$ cat src/rtl/opcodes_pkg.sv
// Shared ISA definitions: datapath width and the resolver-relevant opcode encodings.
package opcodes_pkg;

  localparam int unsigned WORD_SIZE = 16;
  localparam int unsigned OPCODE_W  = 4;

  localparam logic [OPCODE_W-1:0] ADD_OP = 4'h0;
  localparam logic [OPCODE_W-1:0] SUB_OP = 4'h1;
  localparam logic [OPCODE_W-1:0] BEQ_OP = 4'h8;
  localparam logic [OPCODE_W-1:0] BNE_OP = 4'h9;
  localparam logic [OPCODE_W-1:0] BGZ_OP = 4'hA;
  localparam logic [OPCODE_W-1:0] BLZ_OP = 4'hB;

endpackage

$ cat src/rtl/branch_resolver_pkg.sv
// Branch resolver types: prediction queue entry, FSM encoding, idle output values.
package branch_resolver_pkg;
  import opcodes_pkg::*;

  typedef struct packed {
    logic [WORD_SIZE-1:0] pc;
    logic [WORD_SIZE-1:0] pred_pc;
  } pred_entry_t;

  typedef enum logic {
    ST_RUN   = 1'b0,
    ST_FLUSH = 1'b1
  } br_state_t;

  localparam logic [WORD_SIZE-1:0] BTB_INVALID = 16'hFFFF;

  function automatic logic is_branch(input logic [OPCODE_W-1:0] op);
    return (op == BNE_OP) || (op == BEQ_OP) || (op == BGZ_OP) || (op == BLZ_OP);
  endfunction

endpackage

$ cat src/rtl/br_pred_queue.sv
// In-order FIFO of outstanding predictions; clear empties it in one cycle.
module br_pred_queue
  import branch_resolver_pkg::*;
#(
  parameter int unsigned DEPTH = 4
) (
  input  logic        clk,
  input  logic        reset,
  input  logic        push,
  input  logic        pop,
  input  logic        clear,
  input  pred_entry_t push_data,
  output logic        full,
  output logic        empty,
  output pred_entry_t head
);

  localparam int unsigned AW = (DEPTH > 1) ? $clog2(DEPTH) : 1;
  localparam int unsigned CW = AW + 1;

  logic [AW-1:0] r_wr_ptr;
  logic [AW-1:0] r_rd_ptr;
  logic [CW-1:0] r_count;
  pred_entry_t   r_mem [DEPTH];
  logic          w_push;
  logic          w_pop;

  assign full   = (r_count == CW'(DEPTH));
  assign empty  = (r_count == '0);
  assign head   = r_mem[r_rd_ptr];
  assign w_push = push && !full;
  assign w_pop  = pop && !empty;

  // DEPTH is a power of two, so the pointers wrap on their natural width
  always_ff @(posedge clk) begin
    if (reset || clear) begin
      r_wr_ptr <= '0;
      r_rd_ptr <= '0;
      r_count  <= '0;
    end else begin
      if (w_push) r_wr_ptr <= r_wr_ptr + AW'(1);
      if (w_pop)  r_rd_ptr <= r_rd_ptr + AW'(1);
      if (w_push && !w_pop)      r_count <= r_count + CW'(1);
      else if (w_pop && !w_push) r_count <= r_count - CW'(1);
    end
  end

  always_ff @(posedge clk) begin
    if (w_push && !reset && !clear) r_mem[r_wr_ptr] <= push_data;
  end

endmodule

$ cat src/rtl/branch_resolver.sv
// Resolves the oldest prediction, emits squash/BTB/counter pulses, squashes the queue.
// Optional: define BR_RESOLVER_STATS_EN to add branch/mispredict statistics outputs.
module branch_resolver
  import opcodes_pkg::*;
  import branch_resolver_pkg::*;
#(
  parameter int unsigned QDEPTH = 4
) (
  input  logic                 clk,
  input  logic                 reset,
  input  logic                 fetch_valid,
  input  logic [WORD_SIZE-1:0] fetch_pc,
  input  logic [WORD_SIZE-1:0] fetch_pred_pc,
  output logic                 fetch_ready,
  input  logic                 res_valid,
  input  logic [OPCODE_W-1:0]  res_opcode,
  input  logic                 res_bcond,
  input  logic [WORD_SIZE-1:0] res_target,
  output logic                 flush,
  output logic [WORD_SIZE-1:0] redirect_pc,
  output logic                 btb_we,
  output logic [7:0]           btb_index,
  output logic [7:0]           btb_tag,
  output logic [WORD_SIZE-1:0] btb_target,
  output logic                 upd_valid,
  output logic                 update_taken
`ifdef BR_RESOLVER_STATS_EN
  ,
  output logic [15:0]          stat_branches,
  output logic [15:0]          stat_mispredicts
`endif
);

  br_state_t            r_state;
  br_state_t            w_state_nxt;
  logic                 r_flush,  w_flush_nxt;
  logic [WORD_SIZE-1:0] r_redirect_pc, w_redirect_pc_nxt;
  logic                 r_btb_we, w_btb_we_nxt;
  logic [7:0]           r_btb_index, w_btb_index_nxt;
  logic [7:0]           r_btb_tag, w_btb_tag_nxt;
  logic [WORD_SIZE-1:0] r_btb_target, w_btb_target_nxt;
  logic                 r_upd_valid, w_upd_valid_nxt;
  logic                 r_update_taken, w_update_taken_nxt;

  logic                 w_run;
  logic                 w_full;
  logic                 w_empty;
  logic                 w_push;
  logic                 w_pop;
  pred_entry_t          w_push_data;
  pred_entry_t          w_head;
  logic                 w_is_br;
  logic [WORD_SIZE-1:0] w_seq_pc;
  logic [WORD_SIZE-1:0] w_correct;
  logic                 w_mispred;

  assign w_run       = (r_state == ST_RUN);
  assign fetch_ready = w_run && !w_full;
  assign w_push      = w_run && fetch_valid && !w_full;
  assign w_pop       = w_run && res_valid && !w_empty;
  assign w_push_data = '{pc: fetch_pc, pred_pc: fetch_pred_pc};

  br_pred_queue #(.DEPTH(QDEPTH)) u_queue (
    .clk       (clk),
    .reset     (reset),
    .push      (w_push),
    .pop       (w_pop),
    .clear     (!w_run),
    .push_data (w_push_data),
    .full      (w_full),
    .empty     (w_empty),
    .head      (w_head)
  );

  assign w_is_br   = is_branch(res_opcode);
  assign w_seq_pc  = w_head.pc + WORD_SIZE'(1);
  assign w_correct = (w_is_br && res_bcond) ? res_target : w_seq_pc;
  assign w_mispred = (w_correct != w_head.pred_pc);

  // Next state and next pulse values; outputs fall back to idle every cycle
  always_comb begin
    w_state_nxt        = r_state;
    w_flush_nxt        = 1'b0;
    w_redirect_pc_nxt  = '0;
    w_btb_we_nxt       = 1'b0;
    w_btb_index_nxt    = '0;
    w_btb_tag_nxt      = '0;
    w_btb_target_nxt   = BTB_INVALID;
    w_upd_valid_nxt    = 1'b0;
    w_update_taken_nxt = 1'b0;
    case (r_state)
      ST_RUN: begin
        if (w_pop) begin
          if (w_mispred) begin
            w_state_nxt       = ST_FLUSH;
            w_flush_nxt       = 1'b1;
            w_redirect_pc_nxt = w_correct;
          end
          if (w_is_br) begin
            w_upd_valid_nxt    = 1'b1;
            w_update_taken_nxt = res_bcond;
          end
          // Taken branch with a stale target trains the BTB; a non-branch hit is an alias
          if (w_is_br && res_bcond && (w_head.pred_pc != res_target)) begin
            w_btb_we_nxt     = 1'b1;
            w_btb_index_nxt  = w_head.pc[7:0];
            w_btb_tag_nxt    = w_head.pc[15:8];
            w_btb_target_nxt = res_target;
          end else if (!w_is_br && w_mispred) begin
            w_btb_we_nxt     = 1'b1;
            w_btb_index_nxt  = w_head.pc[7:0];
            w_btb_tag_nxt    = w_head.pc[15:8];
            w_btb_target_nxt = BTB_INVALID;
          end
        end
      end
      ST_FLUSH: w_state_nxt = ST_RUN;
      default:  w_state_nxt = ST_RUN;
    endcase
  end

  always_ff @(posedge clk) begin
    if (reset) begin
      r_state        <= ST_RUN;
      r_flush        <= 1'b0;
      r_redirect_pc  <= '0;
      r_btb_we       <= 1'b0;
      r_btb_index    <= '0;
      r_btb_tag      <= '0;
      r_btb_target   <= BTB_INVALID;
      r_upd_valid    <= 1'b0;
      r_update_taken <= 1'b0;
    end else begin
      r_state        <= w_state_nxt;
      r_flush        <= w_flush_nxt;
      r_redirect_pc  <= w_redirect_pc_nxt;
      r_btb_we       <= w_btb_we_nxt;
      r_btb_index    <= w_btb_index_nxt;
      r_btb_tag      <= w_btb_tag_nxt;
      r_btb_target   <= w_btb_target_nxt;
      r_upd_valid    <= w_upd_valid_nxt;
      r_update_taken <= w_update_taken_nxt;
    end
  end

  assign flush        = r_flush;
  assign redirect_pc  = r_redirect_pc;
  assign btb_we       = r_btb_we;
  assign btb_index    = r_btb_index;
  assign btb_tag      = r_btb_tag;
  assign btb_target   = r_btb_target;
  assign upd_valid    = r_upd_valid;
  assign update_taken = r_update_taken;

`ifdef BR_RESOLVER_STATS_EN
  logic [15:0] r_stat_branches;
  logic [15:0] r_stat_mispredicts;

  // Saturating event counters
  always_ff @(posedge clk) begin
    if (reset) begin
      r_stat_branches    <= '0;
      r_stat_mispredicts <= '0;
    end else if (w_pop) begin
      if (w_is_br && (r_stat_branches != 16'hFFFF))
        r_stat_branches <= r_stat_branches + 16'(1);
      if (w_mispred && (r_stat_mispredicts != 16'hFFFF))
        r_stat_mispredicts <= r_stat_mispredicts + 16'(1);
    end
  end

  assign stat_branches    = r_stat_branches;
  assign stat_mispredicts = r_stat_mispredicts;
`endif

endmodule

$ cat config.mk
export PLATFORM = asap7
export DESIGN_NAME = branch_resolver
export DESIGN_NICKNAME = d
export VERILOG_FILES = /design/src/rtl/opcodes_pkg.sv /design/src/rtl/branch_resolver_pkg.sv /design/src/rtl/br_pred_queue.sv /design/src/rtl/branch_resolver.sv
export SDC_FILE = /design/constraint.sdc
export NUM_CORES = 1
export LEC_CHECK = 0
export BUFFER_PORTS_ARGS = -buffer_cell BUFx2_ASAP7_75t_R
export CELL_PAD_IN_SITES_DETAIL_PLACEMENT = 1
export CELL_PAD_IN_SITES_GLOBAL_PLACEMENT = 1
export CORE_ASPECT_RATIO = 2
export CORE_MARGIN = 1
export CORE_UTILIZATION = 30
export CORNER = BC
export DETAILED_ROUTE_END_ITERATION = 8
export PLACE_DENSITY_LB_ADDON = 0.08
export SLEW_MARGIN = 20
export SYNTH_ARGS = -nofsm -noshare
export SYNTH_HDL_FRONTEND = slang
export SYNTH_SLANG_ARGS = --single-unit
$ cat constraint.sdc
# times in ps, capacitances in fF
create_clock -name clk -period 299 [get_ports clk]
set_input_delay 29.9 -clock clk [delete_from_list [all_inputs] [get_ports clk]]
set_output_delay 29.9 -clock clk [all_outputs]
set_load 1 [all_outputs]
$ cat asap7_excerpts/config.mk
# From asap7/config.mk (excerpt)
# A value set with ?= is a default, which the design's own settings replace.
export DONT_USE_CELLS          = *x1p*_ASAP7* *xp*_ASAP7*
export DONT_USE_CELLS          += SDF* ICG*
export IO_PLACER_H             ?= M4
export IO_PLACER_V             ?= M5
export MIN_ROUTING_LAYER       ?= M2
export MIN_CLK_ROUTING_LAYER   ?= M4
export MAX_ROUTING_LAYER       ?= M7
$ cat asap7_excerpts/tech.lef
# From asap7/lef/asap7_tech_1x_201209.lef (excerpt)
LAYER M2
  TYPE ROUTING ;
  DIRECTION HORIZONTAL ;
  WIDTH 0.018 ;
  PITCH 0.045 0.036 ;
END M2
LAYER M3
  TYPE ROUTING ;
  DIRECTION VERTICAL ;
  PITCH 0.036 ;
  WIDTH 0.018 ;
END M3
LAYER M4
  TYPE ROUTING ;
  DIRECTION HORIZONTAL ;
  PITCH 0.048 ;
  WIDTH 0.024 ;
END M4
LAYER M5
  TYPE ROUTING ;
  DIRECTION VERTICAL ;
  PITCH 0.048 ;
  WIDTH 0.024 ;
END M5
LAYER M6
  TYPE ROUTING ;
  DIRECTION HORIZONTAL ;
  PITCH 0.064 ;
  WIDTH 0.032 ;
END M6
LAYER M7
  TYPE ROUTING ;
  DIRECTION VERTICAL ;
  PITCH 0.064 ;
  WIDTH 0.032 ;
  TYPE ROUTING ;
  DIRECTION VERTICAL ;
END M7
# From asap7/lef/asap7sc7p5t_28_R_1x_220121a.lef (excerpt)
SITE asap7sc7p5t
  CLASS CORE ;
  SIZE 0.054 BY 0.270 ;
END asap7sc7p5t
$ cat asap7_excerpts/setRC.tcl
# From asap7/setRC.tcl (excerpt)
# kohm/um and fF/um, for estimates until the routed wires are extracted.
set_layer_rc -layer M2 -resistance 4.62311E-02 -capacitance 1.84542E-01
set_layer_rc -layer M3 -resistance 3.63251E-02 -capacitance 1.53955E-01
set_layer_rc -layer M4 -resistance 2.03083E-02 -capacitance 1.89434E-01
set_layer_rc -layer M5 -resistance 1.93005E-02 -capacitance 1.71593E-01
set_layer_rc -layer M6 -resistance 1.18619E-02 -capacitance 1.76146E-01
set_layer_rc -layer M7 -resistance 1.25311E-02 -capacitance 1.47030E-01
set_wire_rc -signal -resistance 3.23151E-02 -capacitance 1.73323E-01
set_wire_rc -clock -resistance 5.13971E-02 -capacitance 1.44549E-01
$ cat asap7_excerpts/cells.lib
/* Excerpt of the cell library that the flow read, with its values unchanged. Cells: for some kinds
   of gate, the type with the most instances after synthesis of the first run. Some cells of the
   worst setup path after synthesis of the first run are included. Some of that path's arcs have
   their delay table, in full. The other tables are samples, cut to their first index points. All
   files have the units and conditions of the first. Everything else is left out. */
/* asap7/lib/NLDM/asap7sc7p5t_AO_RVT_FF_nldm_211120.lib.gz */
library (asap7sc7p5t_AO_RVT_FF_nldm_211120) {
  delay_model : table_lookup;
  capacitive_load_unit (1,ff);
  leakage_power_unit : "1pW";
  time_unit : "1ps";
  voltage_unit : "1V";
  nom_temperature : 0;
  nom_voltage : 0.77;
  operating_conditions (PVT_0P77V_0C) {
    process : 1;
    temperature : 0;
    voltage : 0.77;
  }
  cell (AO21x1_ASAP7_75t_R) {
    area : 0.08748;
    leakage_power () {
      value : 82.0151;
    }
    pin (Y) {
      direction : output;
      function : "(A1 * A2) + (B)";
      max_capacitance : 46.08;
    }
    pin (A1) {
      direction : input;
      capacitance : 0.620008;
    }
    pin (A2) {
      direction : input;
      capacitance : 0.634173;
    }
    pin (B) {
      direction : input;
      capacitance : 0.634463;
    }
  }
}
/* asap7/lib/NLDM/asap7sc7p5t_INVBUF_RVT_FF_nldm_220122.lib.gz */
library (asap7sc7p5t_INVBUF_RVT_FF_nldm_211120) {
  cell (INVx1_ASAP7_75t_R) {
    area : 0.04374;
    leakage_power () {
      value : 32.6162;
    }
    pin (Y) {
      direction : output;
      function : "!A";
      max_capacitance : 46.08;
    }
    pin (A) {
      direction : input;
      capacitance : 0.683716;
    }
  }
}
/* asap7/lib/NLDM/asap7sc7p5t_OA_RVT_FF_nldm_211120.lib.gz */
library (asap7sc7p5t_OA_RVT_FF_nldm_211120) {
  lu_table_template (delay_template_7x7_x1) {
    variable_1 : input_net_transition;
    variable_2 : total_output_net_capacitance;
  }
  cell (OA31x2_ASAP7_75t_R) {
    area : 0.2187;
    pin (Y) {
      direction : output;
      function : "(A1 * B1) + (A2 * B1) + (A3 * B1)";
      max_capacitance : 92.16;
      timing () {
        related_pin : "A1";
        timing_sense : positive_unate;
        timing_type : combinational;
        cell_rise (delay_template_7x7_x1) {
          index_1 ("5, 10, 20, 40, 80, 160, 320");
          index_2 ("1.44, 2.88, 5.76, 11.52, 23.04, 46.08, 92.16");
          values ( \
            "21.0511, 23.8419, 28.512, 36.7296, 52.238, 82.7789, 143.637", \
            "22.3755, 25.1763, 29.8385, 38.0545, 53.5683, 84.1128, 144.973", \
            "25.3348, 28.122, 32.7643, 41.0009, 56.5075, 87.0541, 147.914", \
            "30.8592, 33.5804, 38.0418, 46.3204, 61.8335, 92.373, 153.235", \
            "38.2093, 41.0814, 45.8251, 54.1132, 69.7657, 100.368, 161.205", \
            "48.9583, 52.0288, 56.8919, 65.2259, 80.7966, 111.488, 172.451", \
            "64.2234, 67.7271, 72.8456, 81.3841, 97.205, 127.558, 188.547" \
          );
        }
      }
    }
    pin (A1) {
      direction : input;
      capacitance : 0.976859;
    }
    pin (A2) {
      direction : input;
      capacitance : 0.981166;
    }
    pin (A3) {
      direction : input;
      capacitance : 1.15869;
    }
    pin (B1) {
      direction : input;
      capacitance : 0.556164;
    }
  }
}
/* asap7/lib/NLDM/asap7sc7p5t_SIMPLE_RVT_FF_nldm_211120.lib.gz */
library (asap7sc7p5t_SIMPLE_RVT_FF_nldm_250407) {
  lu_table_template (delay_template_7x7) {
    variable_1 : input_net_transition;
    variable_2 : total_output_net_capacitance;
  }
  cell (AND4x2_ASAP7_75t_R) {
    area : 0.11664;
    pin (Y) {
      direction : output;
      function : "(A * B * C * D)";
      max_capacitance : 92.16;
      timing () {
        related_pin : "A";
        timing_sense : positive_unate;
        timing_type : combinational;
        cell_rise (delay_template_7x7) {
          index_1 ("5, 10, 20, 40, 80, 160, 320");
          index_2 ("1.44, 2.88, 5.76, 11.52, 23.04, 46.08, 92.16");
          values ( \
            "23.8422, 27.1183, 32.4436, 41.4227, 57.486, 88.2145, 149.085", \
            "25.0184, 28.2908, 33.6164, 42.599, 58.665, 89.3973, 150.262", \
            "27.6553, 30.9214, 36.2378, 45.2048, 61.2894, 92.0315, 152.904", \
            "32.4996, 35.8135, 41.1713, 50.1566, 66.2483, 97.0005, 157.877", \
            "39.3412, 42.6134, 47.9713, 57.1183, 73.4281, 104.274, 165.149", \
            "49.1133, 52.5121, 57.9154, 66.9776, 83.1702, 114.221, 175.365", \
            "62.9647, 66.6798, 72.4223, 81.64, 97.8888, 128.802, 189.971" \
          );
        }
      }
    }
    pin (A) {
      direction : input;
      capacitance : 0.656848;
    }
    pin (B) {
      direction : input;
      capacitance : 0.613642;
    }
    pin (C) {
      direction : input;
      capacitance : 0.611367;
    }
    pin (D) {
      direction : input;
      capacitance : 0.629098;
    }
  }
  cell (NAND2x1_ASAP7_75t_R) {
    area : 0.08748;
    pin (Y) {
      direction : output;
      function : "(!A) + (!B)";
      max_capacitance : 46.08;
      timing () {
        related_pin : "A";
        timing_sense : negative_unate;
        timing_type : combinational;
        cell_rise (delay_template_7x7) {
          index_1 ("5, 10, 20, 40, 80, 160, 320");
          index_2 ("0.72, 1.44, 2.88, 5.76, 11.52, 23.04, 46.08");
          values ( \
            "7.75494, 9.7572, 13.6493, 21.2951, 36.4812, 66.7706, 127.311", \
            "9.39398, 11.4082, 15.3268, 23.0008, 38.2052, 68.507, 129.047", \
            "12.2943, 14.6909, 18.764, 26.4519, 41.6977, 72.0438, 132.584", \
            "16.4925, 19.5726, 24.8797, 33.49, 48.736, 79.0879, 139.679", \
            "22.6271, 26.6672, 33.6571, 44.9163, 62.784, 93.2773, 153.858", \
            "31.9254, 37.2873, 46.4897, 61.2265, 84.8613, 121.191, 182.38", \
            "47.13, 54.009, 65.6682, 85.2453, 116.418, 164.373, 238.201" \
          );
        }
      }
    }
    pin (A) {
      direction : input;
      capacitance : 1.07898;
    }
    pin (B) {
      direction : input;
      capacitance : 1.08055;
    }
  }
  cell (NOR2x1_ASAP7_75t_R) {
    area : 0.08748;
    cell_leakage_power : 45.8729;
    leakage_power () {
      value : 45.8729;
    }
    pin (Y) {
      direction : output;
      function : "(!A * !B)";
      max_capacitance : 46.08;
    }
    pin (A) {
      direction : input;
      capacitance : 1.08944;
    }
    pin (B) {
      direction : input;
      capacitance : 1.10419;
    }
  }
}
/* asap7/lib/NLDM/asap7sc7p5t_SEQ_RVT_FF_nldm_220123.lib */
library (asap7sc7p5t_SEQ_RVT_FF_nldm_220123) {
  power_lut_template (passive_power_template_7x1) {
    variable_1 : input_transition_time;
  }
  cell (DFFHQNx1_ASAP7_75t_R) {
    area : 0.2916;
    leakage_power () {
      value : 150.698;
    }
    pin (QN) {
      direction : output;
      function : "IQN";
      max_capacitance : 46.08;
    }
    pin (CLK) {
      direction : input;
      capacitance : 0.52201;
      internal_power () {
        when : "(!D * !QN)";
        fall_power (passive_power_template_7x1) {
          index_1 ("5, 10, 20");
          values ( \
            "0.729938, 0.724046, 0.718802" \
          );
        }
      }
    }
    pin (D) {
      direction : input;
      capacitance : 0.62135;
    }
    ff (IQN,IQNN) {
      clocked_on : "CLK";
      next_state : "!D";
    }
  }
}
# --- Word-level counts from Yosys, hierarchy flattened ---
# Memories as Yosys holds them, arrays and structs flattened. A register that Yosys moved wholly into a read port is not among the register bits.
# Index checks and enable logic that the tools add are counted.
op_classes:
  addsub: 5
  n_eq_ne: 7
  mux: 17
  n_bitwise: 5
  n_reduce_logical: 31
op_table:
  columns: ["op", "n"]
  rows:
  - ["8-bit 2-to-1 mux", 4]
  - ["16-bit != test", 2]
  - ["16-bit by 1-bit adder with 16-bit output (second input constant)", 1]
  - ["4-bit == test (second input constant)", 4]
  - ["16-bit 2-to-1 mux", 1]
  - ["1-bit logical AND", 14]
  - ["4-bit OR reduction", 3]
  - ["1-bit 2-to-1 mux", 7]
  - ["1-bit logical NOT", 6]
  - ["3-bit 2-to-1 mux", 2]
  - ["1-bit NOT", 5]
  - ["2-bit by 1-bit adder with 2-bit output (second input constant)", 2]
  - ["1-bit logical OR", 4]
  - ["2-bit 2-to-1 mux", 2]
  - ["3-bit by 1-bit adder with 3-bit output (second input constant)", 1]
  - ["3-bit == test (second input constant)", 1]
  - ["3-bit logical NOT", 1]
  - ["3-bit OR reduction", 1]
  - ["3-bit by 1-bit subtractor with 3-bit output (second input constant)", 1]
  - ["1-bit one-hot mux with 2 select lines", 1]
  - ["2-bit nonzero test", 1]
  - ["2-bit OR reduction", 1]
word_totals:
  register_bits: 60
  ramBits: 128
  inputBits: 57
  out_inout_bits: 53
  word_cells: 78
  n_memories: 1
mem_list:
  columns: ["memory", "words", "word_bits", "read_ports", "rd_ports_with_merged_regs", "wr", "line_no", "text"]
  rows:
  - ["u_queue.r_mem", 4, 32, 1, 1, 1, "br_pred_queue.sv:24", "pred_entry_t r_mem [DEPTH];"]

# --- Longest topological paths before layout ---
# Gate-level depths: netlist of the first run.
depth:
  depth_word: 10
  ltp_mapped: 15
  ltp_nobuf: 9

# --- Hierarchy ---
# A second synthesis of the first run with hierarchy kept.
hier_totals:
  cells_unflattened: 1145
  area_unflattened_um2: 139.254
modules_own_cells:
  columns: ["mod", "n_inst", "cells_each", "area_per_inst_um2", "seq_area_each_um2"]
  rows:
  - ["br_pred_queue", 1, 788, 94.872, 39.949]
  - ["branch_resolver", 1, 357, 44.382, 15.163]

# --- Least setup slack after synthesis of the first run ---
# No wires, ideal clock.
synth_timing:
  kind: "register -> register"
  startpoint: "register with a tool-made name"
  endpoint: "register r_btb_index[2], in the netlist btb_index[2]"
  setup_ps: 15.2
  arrival_time_ps: 318.0
  t_required_ps: 283.8
  setup_slack_ps: -34.2
  stages_incl_launch_ff: 15
  n_path_buf: 5
  period_less_slack_ps: 333.2
  path_cell_list: "DFFHQNx1 BUFx6f BUFx12f BUFx12f AND2x2 AO211x2 NAND2x1 AND4x2 AND3x1 OA31x2 XNOR2x2 OA31x2 BUFx6f BUFx6f OA31x2"
synth_lines:
  columns: ["item", "line_no", "text"]
  rows:
  - ["end signal: assignment", "branch_resolver.sv:138", "r_btb_index <= w_btb_index_nxt;"]
  - ["end: declaration", "branch_resolver.sv:39", "logic [7:0] r_btb_index, w_btb_index_nxt;"]

# --- Cells and area after synthesis of the first run, for the excerpt's cell types ---
synth_cell_usage:
  columns: ["cell_type", "n", "total_area_um2"]
  rows:
  - ["DFFHQNx1", 189, 55.112]
  - ["AO21x1", 158, 13.822]
  - ["NOR2x1", 142, 12.422]
  - ["INVx1", 104, 4.549]
  - ["NAND2x1", 52, 4.549]
  - ["OA31x2", 23, 5.030]
  - ["AND4x2", 1, 0.117]
  - ["other types (35)", 403, 46.248]
  - ["total", 1072, 141.849]

# --- Cell delays on the worst setup path before layout of the first run ---
# No wires, ideal clock.
synth_path_start:
  kind: "register -> register"
  launch_clock_arrival_ps: 0.0
synth_path_arcs:
  columns: ["cell_type", "pins", "edges", "input_transition_ps", "load_fF", "cell_delay_ps"]
  rows:
  - ["DFFHQNx1", "CLK->QN", "rise->fall", 0.0, 1.33, 33.7]
  - ["BUFx6f", "A->Y", "fall->fall", 16.7, 10.90, 19.5]
  - ["BUFx12f", "A->Y", "fall->fall", 12.8, 9.31, 15.8]
  - ["BUFx12f", "A->Y", "fall->fall", 8.4, 7.37, 13.8]
  - ["AND2x2", "B->Y", "fall->fall", 7.3, 0.90, 13.8]
  - ["AO211x2", "B->Y", "fall->fall", 6.2, 1.60, 17.5]
  - ["NAND2x1", "A->Y", "fall->rise", 8.3, 6.20, 23.6]
  - ["AND4x2", "A->Y", "rise->rise", 41.9, 4.49, 39.1]
  - ["AND3x1", "A->Y", "rise->rise", 21.9, 1.16, 21.8]
  - ["OA31x2", "A3->Y", "rise->rise", 12.0, 2.12, 21.5]
  - ["XNOR2x2", "B->Y", "rise->rise", 11.9, 1.61, 22.5]
  - ["OA31x2", "A1->Y", "rise->rise", 9.5, 1.33, 22.0]
  - ["BUFx6f", "A->Y", "rise->rise", 9.5, 8.92, 15.9]
  - ["BUFx6f", "A->Y", "rise->rise", 12.3, 11.59, 18.0]
  - ["OA31x2", "A3->Y", "rise->rise", 15.0, 0.62, 19.5]
synth_capture:
  arrival_time_ps: 318.0
  t_required_ps: 283.8
  setup_slack_ps: -34.2

==> key figures, run 1 <==
Final layout
  • Share of cells above drive strength 1: 48.2%
  • Number of fill cells: 2863
  • Nets@finish: 1486
  • Ant diodes: 0
  • Post-Layout Cell Count: 1667
  • Layout area overhead: 31.0%

Die
  • Die W: 17.4 µm
  • Core Area: 468 µm²
  • Die Span Y: 32.8 µm
  • FP Rows: 113
  • Num ports: 110
  • Initial cell density of the core: 30.3%
  • Full die area: 569 µm²

Placed design
  • Inst Count DP: 1504
  • Placer congestion estimate: 0.605
  • Pre-CTS WS: -47.7 ps
  • PortBufs: 107
  • Hpwl dp: 3.02 mm

Drt
  • DRT Pass-1 Iters: 4
  • Final wirelength: 3.90 mm
  • Routed length per instance: 2.34 µm
  • DRT M2 WL: 1.40 mm
  • Via count: 10400
  • Number of remaining DRC errors: 0
  • M3 wire length: 2.23 mm
  • Drt via density: 6.22
  • M4 routed WL: 137 µm
  • Final ANT Viol Nets: 0
  • Initial DRC Count: 171

GRT
  • Global-route track usage on M3: 20.1%
  • First-pass GRT wire length: 5.83 mm
  • Tot GR Track Use: 8.43%
  • Pin count of the biggest net entering global routing: 41
  • Congestion Overflow GR: 0
  • Grt peak-use layer: M3
  • Grt M2 use: 15.7%
  • M4 global-route usage: 1.63%
  • Vias in the first global route: 10300

Worst setup path
  • Startpoint types: flip-flop
  • Crit Path Max Fanout: 7
  • Crit path DAT: 402 ps
  • Type of the worst setup path: reg2reg
  • CP max stage delay: 44 ps
  • Worst Path Required: 357 ps
  • Worst path slowest cell: OR5x1
  • Crit-path cells: BUFx6f, BUFx12f, AND2x4, AO211x2, AO222x2, OR3x1, AND5x1, OR5x1, OR5x1, OA31x2, BUFx6f, OR3x1
  • Crit path capture type: flip-flop

Clock network
  • Clock transition at path regs: 15 ps
  • Cts bufs inserted: 17
  • CTS Root Cell: BUFx8
  • Clk Latency, worst-skew pair: 64 ps
  • Clock sink total: 189
  • Htree depth: 4
  • TritonCTS clock tree: built
  • CTS max path bufs: 2

STA
  • Min Hold Slack: 6.69 ps
  • Final Hold Fails: 0
  • Final setup margin: -45.2 ps
  • Setup TNS: -1680 ps
  • Slew margin rel.: 64.9%
  • Final period util: 115%
  • Final Setup Violations: 50
  • Slew Viols, Final: 0
  • RSZ-0062 raised after global routing: yes
  • Final worst path period need: 344 ps
  • Clock Skew: 7.12 ps
  • Tightest Pin Transition: 112 ps
  • Fmax: 2910 MHz

Logic synthesis
  • Yosys top cell by area: DFFHQNx1
  • Sequential share of the synthesized area: 38.9%
  • Most frequent cells after synthesis: DFFHQNx1, AO21x1, NOR2x1
  • Syn avg cell area: 0.132 µm²
  • Syn Inst Count: 1072
  • Top-count cell post-synth: DFFHQNx1
  • Top cells by area, synth: DFFHQNx1, AO21x1, NOR2x1
  • Post-Syn Area: 142 µm²
  • Yosys cell types: 42
  • Async set-reset flop share out of synthesis: 0%
  • Synth Flop Type: DFFHQNx1
  • Share of the synthesized area in the top cell type: 38.9%
  • Synthesis Warnings: 1
  • Syn nets: 1129
  • Flops & latches, synth: 189

Pwr
  • Overall Power: 6.13 mW
  • Power Dens Cells: 33000 nW/µm²
  • Leakage: 125 nW
  • IR drop worst, VDD: 7.97 mV

Outcome
  • Outcome: finished with violations
  • Failing checks: negative setup slack

Worst hold path
  • Hold Path Class: in2reg

Run
  • Max cap viols: 0
==> layout make-up <==
cell class	instances	area (µm²)	area share, %
Clock buffer	23	6.72	3.62
Clock inverter	8	1.22	0.659
Multi-Input combinational cell	709	76.6	41.2
Tap cell	226	6.59	3.55
Sequential cell	189	55.1	29.7
Inverter	105	4.65	2.50
Timing Repair Buffer	407	34.9	18.8
==> report_power, final <==
part / total (mW) / switching [mW] / internal, mW
sequential: 1.87 / 0.264 / 1.61
clock: 1.09 / 0.429 / 0.664
combinational: 3.16 / 1.35 / 1.81
==> path summary, 6_finish.rpt <==
kind	start	end	slack, ps	cells after the start
max	flip-flop	btb_we	-45	12
min	fetch_pc[15]	u_queue.r_mem[2][31]	7	4
max reg2reg	flip-flop	btb_we	-45	12
min reg2reg	u_queue.r_mem[0][9]	u_queue.r_mem[0][9]	47	2
==> layer usage <==
layer,vias up,share of wire [%]
M7,-,0
M6,0,0
M5,0,3.4
M4,68,3.5
M3,267,57
M2,5703,36
M1,4338,-
==> cells in the final DEF (no fill, tap or decap), drive strengths merged, types with 17 or more instances in the layout <==
cell      n
BUF     430
OA31     23
OR3      24
NOR2    142
NAND2    52
XNOR2    17
AND2     40
DFFHQN  189
OA211    51
AO21    158
OR2      40
INV     111
AND3     23
OA21     23
==> metrics by stage <==
stage | util (%) | area [µm²]
floorplan | - | 143
global placement | 35.7 | 167
detailed placement | 35.7 | 167
CTS | 39.6 | 186
global route | 39.7 | 186
finish | 39.7 | 186
==> worst max-delay path: cells and delay by family (launching register included) <==
kind / cells / cell delay, ps
buf+inv: 3 / 55
simple gates: 6 / 152
flops: 1 / 44
compound gates: 3 / 83
==> state kept, by name (all words and copies together) (netlist names), named ones only <==
signal and count:
r_state 1, redirect_pc 16, u_queue.r_count 3, btb_target 16, upd_valid 1, btb_tag 8, update_taken 1, u_queue.r_mem 128
btb_we 1, btb_index 8, u_queue.r_rd_ptr 2, u_queue.r_wr_ptr 2
==> repair_timing <==
action / 4_1_cts / 5_1_grt
endpoints found under the hold margin: 147 / 2
pin swaps: 24 / 13
hold buffers: 110 / 1
setup endpoints to repair: 50 / 50
resized for setup: 33 / 2
setup buffers: 9 / 3
cloned: 9 / 0
==> cells by family after synthesis <==
logic type                share of synthesized area, %
AOI/OAI and AO/OA                                 27.4
xor gates and xnor gates                          3.39
buffers and inverters                             7.94
DFF                                               38.9
and+or+nand+nor                                   22.4
Power figures use the tool's default switching activity.
==> run 2, diff against run 1 <==
PLACE_DENSITY = 0.62   (was unset)
PLACE_DENSITY_LB_ADDON = unset   (was 0.08)
==> run 2 against run 1 <==
  * The run still ends with negative setup slack unresolved
  * Setup slack better by 2.9 ps
  * Wire length down 9.5%
  * Die area unchanged
  * Via count down 1.9%
  * Register-to-register slack better by 3 ps
  * Total power up 1.2%
  * Final area up 0.39%
  * Count of clock-buffer cells in the layout unchanged
  * Non-clock buffer count down 9
  * First-iteration DRC count up 37%
==> key figures, run 2 (synthesized netlist as in run 1, its figures left out) <==
Worst hold path
  • Hold Path Class: in2reg

Worst setup path
  • Type of the worst setup path: reg2reg
  • Crit path DAT: 398 ps
  • Worst Path Required: 356 ps
  • Crit path capture type: flip-flop
  • Crit Path Max Fanout: 8
  • Startpoint types: flip-flop

STA
  • Final Setup Violations: 50
  • Final Hold Fails: 0
  • Fmax: 2930 MHz
  • RSZ-0062 raised after global routing: yes
  • Final period util: 114%
  • Tightest Pin Transition: 75.3 ps
  • Final worst path period need: 341 ps
  • Final setup margin: -42.3 ps
  • Slew margin rel.: 76.5%
  • Clock Skew: 7.89 ps
  • Slew Viols, Final: 0
  • Min Hold Slack: 5.43 ps

Placed design
  • Hpwl dp: 2.80 mm
  • Placement Cell Area: 167 µm²
  • Pre-CTS WS: -52.1 ps
  • PortBufs: 107
  • Placer congestion estimate: 0.644

GRT
  • Pin count of the biggest net entering global routing: 32
  • First-pass GRT wire length: 5.42 mm
  • Congestion Overflow GR: 0
  • Tot GR Track Use: 7.64%
  • Vias in the first global route: 10300

Final layout
  • Most common cell after layout, fill and taps aside: BUFx2
  • Reg with most FFs: u_queue.r_mem
  • Nets@finish: 1475
  • Ant diodes: 0
  • Final instance area: 187 µm²
  • Share of cells above drive strength 1: 48.2%
  • Max reg flops: 128
  • Commonest cells after routing, fill and taps aside: BUFx2, DFFHQNx1, AO21x1
  • Layout area overhead: 31.6%

Clock network
  • Clock transition at path regs: 12 ps
  • Clock sink total: 189
  • TritonCTS clock tree: built
  • Cts bufs inserted: 17
  • CTS max path bufs: 2
  • CTS Root Cell: BUFx8
  • Clk Latency, worst-skew pair: 65 ps
  • Htree depth: 4

Pwr
  • Leakage: 126 nW
  • Clock share of power: 19.4%
  • Internal power: 4.17 mW
  • Power Dens Cells: 33200 nW/µm²
  • Combinational share of power: 50.3%
  • Switch Pwr: 2.03 mW
  • Share of power burned in registers: 30.2%
  • IR drop worst, VDD: 10.4 mV
  • Switching Share: 32.7%

Die
  • Num ports: 110
  • Core Area: 468 µm²
  • Initial cell density of the core: 30.3%
  • Full die area: 569 µm²
  • Die W: 17.4 µm
  • Die Span Y: 32.8 µm
  • FP Rows: 113

Drt
  • Final ANT Viol Nets: 0
  • M4 routed WL: 142 µm
  • Drt via density: 6.14
  • Final wirelength: 3.53 mm
  • Routed length per instance: 2.13 µm
  • M3 wire length: 1.99 mm
  • DRT Pass-1 Iters: 4
  • Number of remaining DRC errors: 0
  • DRT M2 WL: 1.25 mm
  • Via count: 10200
  • Initial DRC Count: 234

Outcome
  • Failing checks: negative setup slack
  • Outcome: finished with violations

Run
  • Max cap viols: 0
[run 2: area by class of cell]
cell class,instances,area [µm²]
fill,2833,281
multi-input combinational,707,76.5
sequential,189,55.1
timing repair buffer,398,34.1
clock buffer,23,7.41
tap,226,6.59
inverter,105,4.67
clock inverter,9,2.13
[run 2: power groups by stage]
stage,sequential [mW],clock (mW),combinational [mW]
finish,1.87,1.20,3.12
global route,1.90,1.25,3.24
CTS,1.88,1.22,3.12
detailed placement,1.91,0,3.00
global placement,1.91,0,2.98
floorplan,1.89,0,2.17
[run 2: path summary, 6_finish.rpt]
kind,from,end,slack [ps],depth (start not counted)
max,flip-flop,btb_index[5],-42,13
min reg2reg,u_queue.r_mem[0][9],u_queue.r_mem[0][9],47,2
min,res_target[1],btb_target[1],5,4
max reg2reg,flip-flop,btb_index[5],-42,13
[run 2: timing repair]
action,CTS,global route
resized for setup,26,4
hold buffers,100,0
setup buffers,10,1
endpoints found under the hold margin,145,0
endpoints found under the setup margin,50,50
pin swaps,26,6
gates cloned,4,0
[run 2: critical path: stages (launching register included)]
cell,delay (ps)
DFFHQNx2,42
BUFx6f,20
BUFx6f,17
AND2x4,13
AO211x2,19
AO222x2,35
BUFx3,15
XNOR2x2,22
AO21x1,18
XOR2x2,20
OR5x1,41
OA31x2,30
BUFx6f,21
OA31x2,17
[run 2: metrics by stage]
step,utilization [%],std cells,power (mW),setup TNS (ps)
floorplan,-,1072,4.06,-787
global placement,35.7,1510,4.89,-2046
detailed placement,35.7,1510,4.91,-2138
CTS,39.8,1656,6.22,-1385
global route,39.9,1657,6.38,-1822
finish,39.9,1657,6.20,-1497
[run 2: per-layer routing]
metal | vias up | global-route usage (%) | share of wire (%)
M1 | 4313 | - | -
M2 | 5509 | 13.9 | 35
M3 | 275 | 18.1 | 56
M4 | 72 | 1.69 | 4.0
M5 | 4 | 2.65 | 3.6
M6 | 4 | 0 | 0
M7 | - | 0.371 | 0.54
==> run 3, diff against run 2 <==
==> constraint.sdc (replaced) <==
# times in ps, capacitances in fF
create_clock -name clk -period 299 [get_ports clk]
set_input_delay 44.85 -clock clk [delete_from_list [all_inputs] [get_ports clk]]
set_output_delay 44.85 -clock clk [all_outputs]
set_load 1 [all_outputs]
==> run 3 against run 2 <==
  * The run still ends with negative setup slack unresolved
  * Final cell count is 3.2% lower
  * Setup slack improved by 0.41 ps
  * Critical path depth fell by 2
  * Non-clock buffer count is 52 lower
  * Clock power shrank 7%
  * Final area decreased by 2.4%
  * Combinational power is essentially flat
  * Sequential cell count stayed put
  * Via count decreased by 2.4%
  * Global-route usage shrank 0.060 points
  * Core utilization is 0.94 points lower
  * Total power down 1.8%
==> key figures, run 3 (synthesized netlist as in run 1, its figures left out) <==
Worst setup path
  • Startpoint types: flip-flop
  • Crit Path Max Fanout: 9
  • Crit-path cells: BUFx6f, BUFx3, AO211x2, AO22x1, OR4x1, XOR2x2, OA211x2, OR3x1, OA31x2, BUFx3, OA31x2
  • CP max stage delay: 53 ps
  • Crit path DAT: 391 ps
  • Worst path slowest cell: DFFHQNx2
  • Crit path capture type: flip-flop
  • Type of the worst setup path: reg2reg
  • Worst Path Required: 350 ps

GRT
  • First-pass GRT wire length: 5.36 mm
  • Tot GR Track Use: 7.58%
  • Congestion Overflow GR: 0
  • Vias in the first global route: 10000
  • Pin count of the biggest net entering global routing: 32

Final layout
  • Nets@finish: 1422
  • Max reg flops: 128
  • Commonest cells after routing, fill and taps aside: DFFHQNx1, AO21x1, BUFx2
  • Reg with most FFs: u_queue.r_mem
  • Ant diodes: 0
  • Number of fill cells: 2803
  • Most common cell after layout, fill and taps aside: DFFHQNx1
  • Share of cells above drive strength 1: 45.9%
  • Layout area overhead: 28.5%
  • Final Util: 38.9%

Pwr
  • IR drop worst, VDD: 9.18 mV
  • Switch Pwr: 2.02 mW
  • Internal power: 4.07 mW
  • Leakage: 123 nW
  • Overall Power: 6.09 mW
  • Switching Share: 33.2%
  • Power Dens Cells: 33400 nW/µm²
  • Share of power burned in registers: 30.8%
  • Clock share of power: 18.2%
  • Combinational share of power: 51.0%

STA
  • Final worst path period need: 341 ps
  • Clock Skew: 8.80 ps
  • Final Hold Fails: 0
  • Fmax: 2930 MHz
  • Final setup margin: -41.9 ps
  • Slew margin rel.: 76.3%
  • Slew Viols, Final: 0
  • Tightest Pin Transition: 75.8 ps
  • Setup TNS: -1353 ps
  • Final period util: 114%
  • Min Hold Slack: 3.57 ps
  • RSZ-0062 raised after global routing: yes
  • Final Setup Violations: 50

Clock network
  • Clock sink total: 189
  • TritonCTS clock tree: built
  • Htree depth: 4
  • CTS Root Cell: BUFx8
  • CTS max path bufs: 2
  • Cts bufs inserted: 17
  • Clk Latency, worst-skew pair: 65 ps
  • Clock transition at path regs: 13 ps

Placed design
  • PortBufs: 107
  • Placer congestion estimate: 0.641
  • Hpwl dp: 2.79 mm
  • Pre-CTS WS: -52.0 ps

Die
  • FP Rows: 113
  • Initial cell density of the core: 30.3%
  • Core Area: 468 µm²
  • Die Span Y: 32.8 µm
  • Die W: 17.4 µm
  • Num ports: 110
  • Full die area: 569 µm²

Worst hold path
  • Hold Path Class: in2reg

Drt
  • Drt via density: 6.19
  • Final wirelength: 3.50 mm
  • Routed length per instance: 2.18 µm
  • DRT Pass-1 Iters: 4
  • Number of remaining DRC errors: 0
  • Via count: 9930
  • Initial DRC Count: 224
  • Final ANT Viol Nets: 0

Run
  • Max cap viols: 0

Outcome
  • Failing checks: negative setup slack
  • Outcome: finished with violations
run 3: layout make-up:
cell class,instances,area (µm²),share of cell area [%]
multi-input cells,706,76.5,42.0
clock buffers,21,6.37,3.50
well taps,226,6.59,3.62
repair buffers,346,30.8,16.9
clock inverters,11,2.16,1.18
flip-flops and latches,189,55.1,30.3
inverters,105,4.68,2.57
run 3: worst paths after layout:
path	from	end	slack, ps	depth (start not counted)
max	flip-flop	btb_tag[1]	-42	11
min	res_target[14]	btb_target[14]	4	2
max reg2reg	flip-flop	btb_tag[1]	-42	11
min reg2reg	u_queue.r_mem[0][9]	u_queue.r_mem[0][9]	47	2
run 3: timing repair:
item                       CTS  global route
hold endpoints to repair   129             0
hold buffers                44             0
resized for setup           23            12
setup buffers                8             5
cloned                       4             0
setup endpoints to repair   50            50
pin swaps                   22            21
run 3: critical path: cells and delay by family (launching register included):
kind / cells / cell delay, ps
compound gates: 5 / 122
flops: 1 / 53
buf+inv: 3 / 60
xor+xnor: 1 / 32
simple gates: 2 / 51
run 3: stage by stage:
stage          cells  instance area, µm²
4_1_cts         1599                 181
5_1_grt         1604                 182
6_report        1604                 182
3_5_place_dp    1511                 167
3_3_place_gp    1511                 167
2_1_floorplan   1072                 143
run 3: power groups by stage:
stage                     Combinational [mW]  Sequential, mW  Clock (mW)
after floorplan                         2.17            1.89           0
after CTS                               3.08            1.88        1.13
final                                   3.11            1.87        1.11
after global routing                    3.23            1.90        1.15
after global placement                  2.98            1.91           0
after detailed placement                3.00            1.91           0
run 3: per-layer routing:
layer | up-vias | global-route usage (%) | routed length [µm]
M1 | 4205 | - | -
M2 | 5384 | 13.9 | 1240
M3 | 276 | 17.9 | 1970
M4 | 61 | 1.86 | 160
M5 | 2 | 2.40 | 108
M6 | 2 | 0 | 0
M7 | - | 0.234 | 13
